**config.mk**
```make
export PLATFORM = asap7
export DESIGN_NAME = piso_serializer
export DESIGN_NICKNAME = d
export VERILOG_FILES = /design/src/rtl/piso_serializer.sv
export SDC_FILE = /design/constraint.sdc
export NUM_CORES = 1
export LEC_CHECK = 0
export BUFFER_PORTS_ARGS = -buffer_cell BUFx2_ASAP7_75t_R
export CAP_MARGIN = 30
export CORE_MARGIN = 1.2
export CORE_UTILIZATION = 45
export CORNER = BC
export DETAILED_ROUTE_END_ITERATION = 10
export PLACE_DENSITY = 0.75
export RECOVER_POWER = 25
export SLEW_MARGIN = 20
export SYNTH_ARGS = -nofsm -noshare
export SYNTH_HDL_FRONTEND = slang
export SYNTH_SLANG_ARGS = --single-unit
```
**constraint.sdc**
```tcl
# times in ps, capacitances in fF
create_clock -name clk -period 155 [get_ports clk]
set_clock_uncertainty 10 [all_clocks]
set_input_delay 15.5 -clock clk [delete_from_list [all_inputs] [get_ports clk]]
set_output_delay 15.5 -clock clk [all_outputs]
set_load 1 [all_outputs]
```
**src/rtl/piso_serializer.sv**
```systemverilog
// piso_serializer: valid/ready parallel-in serial-out shifter; define PISO_PARITY_EN to append an even-parity bit
module piso_serializer #(
  parameter int WIDTH     = 6,
  parameter bit MSB_FIRST = 1'b1
) (
  input  logic             clk,
  input  logic             clear,
  input  logic [WIDTH-1:0] din,
  input  logic             in_valid,
  output logic             in_ready,
  output logic             sout,
  output logic             sout_valid,
  output logic             sout_last,
  input  logic             out_ready,
  output logic             busy
);
`ifdef PISO_PARITY_EN
  localparam int FRAME_LEN = WIDTH + 1;
`else
  localparam int FRAME_LEN = WIDTH;
`endif
  localparam int CW = $clog2(FRAME_LEN + 1);
  typedef enum logic [1:0] {
    IDLE,
`ifdef PISO_PARITY_EN
    PARITY,
`endif
    SHIFT
  } state_t;
  state_t           state;
  logic [WIDTH-1:0] sr;
  logic [CW-1:0]    cnt;
  logic             load, adv, data_bit;
`ifdef PISO_PARITY_EN
  logic             par;
`endif
  assign sout_valid = state != IDLE;
  assign busy       = sout_valid;
  assign sout_last  = sout_valid && cnt == '0;
  assign in_ready   = state == IDLE || (sout_valid && sout_last && out_ready);
  assign load       = in_valid && in_ready;
  assign adv        = sout_valid && out_ready;
  assign data_bit   = MSB_FIRST ? sr[WIDTH-1] : sr[0];
`ifdef PISO_PARITY_EN
  assign sout = state == PARITY ? par : (state == SHIFT && data_bit);
`else
  assign sout = sout_valid && data_bit;
`endif
  // load takes priority so a new word can follow the last bit with no gap; otherwise shift on each consumed bit
  always_ff @(posedge clk or posedge clear) begin
    if (clear) begin
      state <= IDLE;
      sr    <= '0;
      cnt   <= '0;
`ifdef PISO_PARITY_EN
      par   <= 1'b0;
`endif
    end else if (load) begin
      state <= SHIFT;
      sr    <= din;
      cnt   <= CW'(FRAME_LEN - 1);
`ifdef PISO_PARITY_EN
      par   <= ^din;
`endif
    end else if (adv) begin
      sr <= MSB_FIRST ? sr << 1 : sr >> 1;
      if (cnt == '0) state <= IDLE;
      else cnt <= cnt - CW'(1);
`ifdef PISO_PARITY_EN
      if (state == SHIFT && cnt == CW'(1)) state <= PARITY;
`endif
    end
  end
endmodule

```
==> results.toml, run 1 <==
[run_status]
status = "complete, but fails checks"
violations = "negative setup slack"

[routing]
vias_per_cell = 5.65
m2Wirelength_um = 61
topRoutingLayerUsed = "M5"
wl_m3_um = 112
drc = 0
wl_per_cell_um = 1.47
drt_iter0_drc = 20
wl_m4_um = 12
postRouteAntennaNets = 0
firstDrtPassIters = 4
vias = 763
finalWirelength_um = 199

[cts]
cts-buffers-inserted = 3
clk_pin_slew_ps = 15
clockBufferDepth = 2
clock-sinks = 10
root_buffer = "BUFx2"
ctsHtreeMaxLevel = 1
clock_latency_ps = 29
cts_tree = "done"

[floorplan]
start_util = 0.484
rows = 15
die_y_um = 6.71
die-width_um = 6.71
ioPinCount = 15
core_um2 = 17.3
dieArea_um2 = 45.0

[cells_and_area]
drive_gt1_frac = 0.533
final_cell_area_um2 = 13.3
nets = 116
area_growth_pct = 59.3
post-route-util = 0.770
fill_cells = 87
antenna_cells = 0

[pwr]
p_leak_nw = 7.52
clkPwrFrac = 0.144
switching_share = 0.330
seqPwrFrac = 0.283
ir_worst_vdd_mv = 11.9
p_comb_frac = 0.573
power_density_nw_per_um2 = 46800
finalPower_w = 0.000623
p_switching_w = 0.000206
intPower_w = 0.000418

[sta]
worst_pin_slew_ps = 64.2
tns_ps = -11.0
slew_headroom = 0.799
setup_viol = 2
rsz0062_at_grt = "true"
period_minus_slack_ps = 163
whs_ps = 1.87
slew_viol_final = 0
max_freq_mhz = 6120
fin_ws_ps = -8.36
period_share = 1.05
finalHoldViolations = 0

[setup_path]
critical_path_required_ps = 130
crit_path_end_kind = "primary output"
crit_chain = "BUFx3 > BUFx6f > AND4x1 > BUFx3"
cp-start-kind = "register"
worstPathArrival_ps = 138
crit_slowest_cell = "DFFASRHQNx1"
worstSetupPathType = "reg -> out"
worst_path_most_repeated_cell = "BUFx3"
critical_path.max_fanout = 3
cpPeakStageDelay_ps = 44

[grt]
grt_usage = 0.0561
grt_max_degree = 12
grt_first_pass_wirelength_um = 304
grt_overflow = 0
grt_pass1_vias = 776

[placement]
dp_hpwl_um = 128
placed_cell_area_um2 = 10.6
place_congestion = 0.516
port_buffers = 14

[synth]
synth-warning-count = 1
synth-seq-cells = 10
avgSynthCellArea_um2 = 0.142
syn_area_um2 = 8.35
ys_types = 20
netlist_instances = 59
ys_seq_area_frac = 0.454

[job]
cap_violations = 0

[hold_path]
worstHoldPathType = "in -> reg"
==> power groups by stage <==
stage / combinational, W / clock, W / sequential, W
after floorplan: 0.000169 / 0 / 0.000190
after global placement: 0.000221 / 0 / 0.000188
after detailed placement: 0.000222 / 0 / 0.000189
after CTS: 0.000323 / 0.0000886 / 0.000178
after global routing: 0.000373 / 0.0000942 / 0.000180
final: 0.000357 / 0.0000895 / 0.000177
==> worst paths after layout <==
check | start | endpoint | slack, ps | cells past startpoint
worst min-delay path | in_valid | state[0] | 2 | 3
worst max-delay path | cnt[1] | sout_last | -8 | 4
worst min register to register | sr[2] | sr[3] | 34 | 1
min in group asynchronous | clear | sr[4] | 11 | 4
max in group asynchronous | clear | cnt[2] | 110 | 4
worst max register to register | cnt[1] | sr[2] | 0.9 | 5
==> sequential cells by signal (all words and copies together) (netlist names) <==
signal	count
sr	6
cnt	3
state	1
==> critical path: cells and delay by family (launching register included) <==
family	cells	cell delay (ps)
buffers and inverters	3	42
AND/OR/NAND/NOR	1	22
flip-flops	1	44
==> cell usage after synthesis (all sizes together) <==
cell / count / area share
INV: 13 / 0.068
DFFASRHQN: 10 / 0.45
AO221: 5 / 0.087
OA211: 5 / 0.070
BUF: 4 / 0.044
AND4: 3 / 0.038
AO21: 3 / 0.031
NAND2: 3 / 0.031
OA21: 3 / 0.037
AND3: 2 / 0.021
AO32: 1 / 0.016
AOI221: 1 / 0.024
NAND3: 1 / 0.019
NOR2: 1 / 0.010
NOR3: 1 / 0.019
OAI21: 1 / 0.014
OR2: 1 / 0.010
TIEHI: 1 / 0.0052
==> cells by family after synthesis <==
group                  share of synthesized area
AOI/OAI and AO/OA                          0.279
buffers and inverters                      0.112
DFF                                        0.454
other                                    0.00524
and+or+nand+nor                            0.150
==> layout by cell type, fill, tap and decap left out, types with 2 or more instances in the layout <==
| master | synthesis | layout |
|---|---|---|
| AND4x1 | 2 | 2 |
| NAND2x1 | 3 | 2 |
| AO221x1 | 5 | 5 |
| OA21x2 | 3 | 3 |
| TIEHIx1 | 1 | 10 |
| OA211x2 | 5 | 5 |
| BUFx6f | 1 | 7 |
| BUFx3 | 0 | 16 |
| AO21x1 | 3 | 3 |
| DFFASRHQNx1 | 10 | 10 |
| BUFx2 | 3 | 17 |
| INVx1 | 13 | 12 |
==> stage by stage <==
stage / worst slack, ps / instances
floorplan: -2.48 / 68
global placement: 8.88 / 112
detailed placement: 7.50 / 112
CTS: -6.39 / 133
global route: -12.7 / 135
finish: -8.36 / 135
==> what timing repair did <==
item	in CTS	in global routing
hold endpoints to repair	12	0
gates cloned	0	0
setup endpoints to repair	5	10
hold buffers	4	0
pin swaps	2	4
resized for setup	7	10
setup buffers	13	2
==> cell type report <==
class	instances	area, µm²	area share
Sequential cell	10	3.79	0.285
Clock buffer	4	0.394	0.0296
Multi-Input combinational cell	31	3.79	0.285
Tap cell	30	0.875	0.0657
Tie cell	10	0.437	0.0329
Timing Repair Buffer	37	3.44	0.258
Inverter	13	0.583	0.0438
==> per-layer routing <==
layer | up-vias | track usage
M1 | 287 | -
M2 | 426 | 0.0900
M3 | 37 | 0.128
M4 | 13 | 0.0204
M5 | 0 | 0.0349
M6 | 0 | 0
M7 | - | 0
No activity file was read; power rests on OpenSTA's default activity.
==> run 2, diff against run 1 <==
==> constraint.sdc (replaced) <==
# times in ps, capacitances in fF
create_clock -name clk -period 155 [get_ports clk]
set_clock_uncertainty 10 [all_clocks]
set_input_delay 31 -clock clk [delete_from_list [all_inputs] [get_ports clk]]
set_output_delay 31 -clock clk [all_outputs]
set_load 1 [all_outputs]
==> results.toml, run 2 (synthesis results as in run 1) <==
[grt]
grt_usage = 0.0578
grt_overflow = 0
grt_max_degree = 12
grt_pass1_vias = 705
grt_first_pass_wirelength_um = 308

[setup_path]
worstPathArrival_ps = 138
worstSetupPathType = "reg -> out"
critical_path.max_fanout = 4
crit_path_end_kind = "primary output"
crit_slowest_cell = "DFFASRHQNx1"
cp_top_family = "simple AND/OR/NAND/NOR gates"
cpPeakStageDelay_ps = 44
critical_path_required_ps = 114
crit_chain = "AND4x2 > OR2x2 > BUFx3"
worstPathBufferInverterCount = 1
cp-start-kind = "register"

[floorplan]
dieArea_um2 = 45.0
die-width_um = 6.71
core_um2 = 17.3
die_y_um = 6.71
rows = 15
start_util = 0.484
ioPinCount = 15

[routing]
wl_m3_um = 112
drc = 0
m2Wirelength_um = 66
postRouteAntennaNets = 0
wl_per_cell_um = 1.65
wl_m4_um = 21
vias = 769
drt_iter0_drc = 7
vias_per_cell = 5.96
firstDrtPassIters = 2
finalWirelength_um = 213

[placement]
dp_hpwl_um = 120
place_ws_ps = 7.55
port_buffers = 14
place_congestion = 0.479

[sta]
period_share = 1.15
whs_ps = 2.09
tns_ps = -118
rsz0062_at_grt = "true"
slew_viol_final = 0
fin_ws_ps = -23.8
max_freq_mhz = 5590
setup_viol = 11
slew_headroom = 0.811
period_minus_slack_ps = 179
finalHoldViolations = 0
worst_pin_slew_ps = 60.5

[pwr]
power_density_nw_per_um2 = 47500
seqPwrFrac = 0.281
ir_worst_vdd_mv = 11.5
p_comb_frac = 0.573
p_switching_w = 0.000210
p_leak_nw = 7.77
intPower_w = 0.000418
switching_share = 0.335
clkPwrFrac = 0.146

[job]
cap_violations = 0

[cells_and_area]
antenna_cells = 0
seqCellArea_um2 = 3.79
top_regs = "sr (6), cnt (3), state (1)"
fill_cells = 75
largest_register_ffs = 6
regMostFlops = "sr"
post-route-util = 0.766
nets = 110
multi_input_area_um2 = 3.82
layout_common_cells = "INVx1, BUFx2, BUFx3, DFFASRHQNx1, TIEHIx1"
area_growth_pct = 58.5
drive_gt1_frac = 0.505

[hold_path]
worstHoldPathType = "in -> async"

[cts]
clockBufferDepth = 2
clk_pin_slew_ps = 16
clock_latency_ps = 30
clock-sinks = 10
cts_tree = "done"
root_buffer = "BUFx2"
cts-buffers-inserted = 3
ctsHtreeMaxLevel = 1

[run_status]
violations = "negative setup slack"
status = "complete, but fails checks"
-- run 2: cell count changes in the layout (fill, tap and decap cells not counted), sizes merged --
cell	before	now
BUF	41	35
-- run 2: cell type report --
| type | count | share of cell area |
|---|---|---|
| multi-input combinational | 31 | 0.289 |
| sequential | 10 | 0.286 |
| timing repair buffer | 31 | 0.251 |
| tap | 30 | 0.0661 |
| inverter | 13 | 0.0452 |
| tie | 10 | 0.0330 |
| clock buffer | 4 | 0.0297 |
-- run 2: through the flow --
step	power (W)	cells	cell area, µm²
after floorplan	0.000359	68	8.75
after global routing	0.000646	129	13.2
after global placement	0.000415	114	10.9
after detailed placement	0.000417	114	10.9
final	0.000628	129	13.2
after CTS	0.000567	124	12.3
-- run 2: worst paths after layout --
check	slack (ps)	cells after the start	to	start
setup / recovery	-24	3	in_ready	cnt[2]
hold / removal	2	2	sr[4]	clear
setup reg to reg	-9	6	sr[5]	state[0]
hold reg to reg	33	1	sr[3]	sr[2]
max in group asynchronous	122	2	sr[0]	clear
min in group clk	9	2	sr[0]	din[0]
-- run 2: power by group through the flow --
stage | clock network, W | logic, W | registers [W]
2_1_floorplan | 0 | 0.000169 | 0.000190
3_3_place_gp | 0 | 0.000238 | 0.000177
3_5_place_dp | 0 | 0.000240 | 0.000178
4_1_cts | 0.0000909 | 0.000300 | 0.000177
5_1_grt | 0.0000956 | 0.000371 | 0.000179
6_report | 0.0000920 | 0.000360 | 0.000176
-- run 2: metal layers --
metal	track usage	part of all wire	vias to the layer above
M7	0	0	-
M6	0	0	0
M5	0.0339	0.056	0
M2	0.0983	0.31	426
M1	-	-	276
M4	0.0242	0.099	16
M3	0.126	0.53	51
-- run 2: timing repair --
item,in CTS,in global routing
resized for setup,18,6
cloned,0,1
hold buffers,0,0
endpoints found under the hold margin,0,0
pin swaps,4,7
setup buffers,6,5
setup endpoints to repair,5,13
==> run 3, diff against run 2 <==
Settings changed: PLACE_DENSITY 0.75 to 0.72, SLEW_MARGIN 20 to 10.
==> results.toml, run 3 (synthesis results as in run 1) <==
[run_status]
status = "complete, but fails checks"
violations = "negative setup slack"

[floorplan]
start_util = 0.484
core_um2 = 17.3
die-width_um = 6.71
die_y_um = 6.71
ioPinCount = 15
rows = 15
dieArea_um2 = 45.0

[cts]
cts_hold_buf = 0
clock-sinks = 10
ctsHtreeMaxLevel = 1
cts_tree = "done"
clock_latency_ps = 30
clockBufferDepth = 2
cts-buffers-inserted = 3
clk_pin_slew_ps = 16
root_buffer = "BUFx2"

[setup_path]
critical_path.max_fanout = 5
crit_path_end_kind = "primary output"
regToRegSetupSlack_ps = -0.07
cp-start-kind = "register"
r2r-end = "sr[2]"
timing.rr.start = "cnt[1]"
critical_path_required_ps = 114
reg2reg_depth = 5
worstPathArrival_ps = 137
worstSetupPathType = "reg -> out"

[pwr]
finalPower_w = 0.000563
ir_worst_vdd_mv = 11.8
p_leak_nw = 6.15
power_density_nw_per_um2 = 46600

[sta]
setup_viol = 6
finalHoldViolations = 0
fin_ws_ps = -23.1
period_share = 1.15
tns_ps = -51.7
rsz0062_at_grt = "true"
slew_headroom = 0.806
period_minus_slack_ps = 178
worst_pin_slew_ps = 62.2
slew_viol_final = 0
max_freq_mhz = 5620

[cells_and_area]
area_growth_pct = 44.5
regMostFlops = "sr"
post-route-util = 0.699
largest_register_ffs = 6
nets = 107
layout_common_cells = "BUFx3, INVx1, BUFx2, DFFASRHQNx1, TIEHIx1"
drive_gt1_frac = 0.448
antenna_cells = 0
fill_cells = 90
final_common_cell = "BUFx3"
top_regs = "sr (6), cnt (3), state (1)"

[routing]
wl_per_cell_um = 1.40
firstDrtPassIters = 2
vias_per_cell = 5.70
vias = 718
drt_iter0_drc = 2
drc = 0
postRouteAntennaNets = 0
finalWirelength_um = 176

[grt]
grt_usage = 0.0546
grt_max_degree = 12
grt_overflow = 0
grt_first_pass_wirelength_um = 304
grt_pass1_vias = 733

[placement]
place_congestion = 0.483
dp_hpwl_um = 128
port_buffers = 14

[job]
cap_violations = 0

[hold_path]
worstHoldPathType = "in -> async"
==> run 3: layout make-up <==
class / instances / area (µm²) / share of cell area
flip-flops and latches: 10 / 3.79 / 0.314
multi-input cells: 31 / 3.59 / 0.297
repair buffers: 28 / 2.42 / 0.200
well taps: 30 / 0.875 / 0.0725
inverters: 13 / 0.569 / 0.0471
tie cells: 10 / 0.437 / 0.0362
clock buffers: 4 / 0.394 / 0.0326
==> run 3: layer usage <==
layer	part of all wire	vias to the layer above	routed length, µm	GRT usage
M5	0.080	0	14	0.0299
M6	0	0	0	0
M2	0.32	388	57	0.102
M3	0.50	49	88	0.115
M4	0.091	11	16	0.0213
M7	0	-	0	0
M1	-	270	-	-
==> run 3: what timing repair did <==
item                       in CTS  in global routing
pin swaps                       4                  5
setup buffers                   7                  1
gates cloned                    1                  0
resized for setup               7                  4
setup endpoints to repair       5                 13
==> run 3: power breakdown <==
part           internal (W)  switching (W)
clock network     0.0000548      0.0000362
logic              0.000168       0.000128
registers          0.000153      0.0000235
==> run 3: worst max path at each step <==
stage | cells after the start | endpoint | startpoint
floorplan | 4 | sr[0] | cnt[0]
global placement | 3 | in_ready | cnt[0]
detailed placement | 3 | in_ready | state[0]
CTS | 3 | in_ready | cnt[0]
global route | 3 | in_ready | cnt[0]
finish | 3 | in_ready | cnt[0]
==> run 3: per-stage QoR <==
stage,hold slack (ps),setup WS [ps],std cells,area (µm²)
floorplan,19.1,-2.48,68,8.75
finish,2.75,-23.1,126,12.1
CTS,3.12,-25.6,127,12.2
detailed placement,32.8,6.52,115,10.9
global route,2.18,-28.1,126,12.1
global placement,32.4,7.15,115,10.9
==> run 3: critical path: stages (launching register included) <==
cell	delay (ps)
DFFASRHQNx1	45
AND4x2	32
OR2x2	18
BUFx3	12
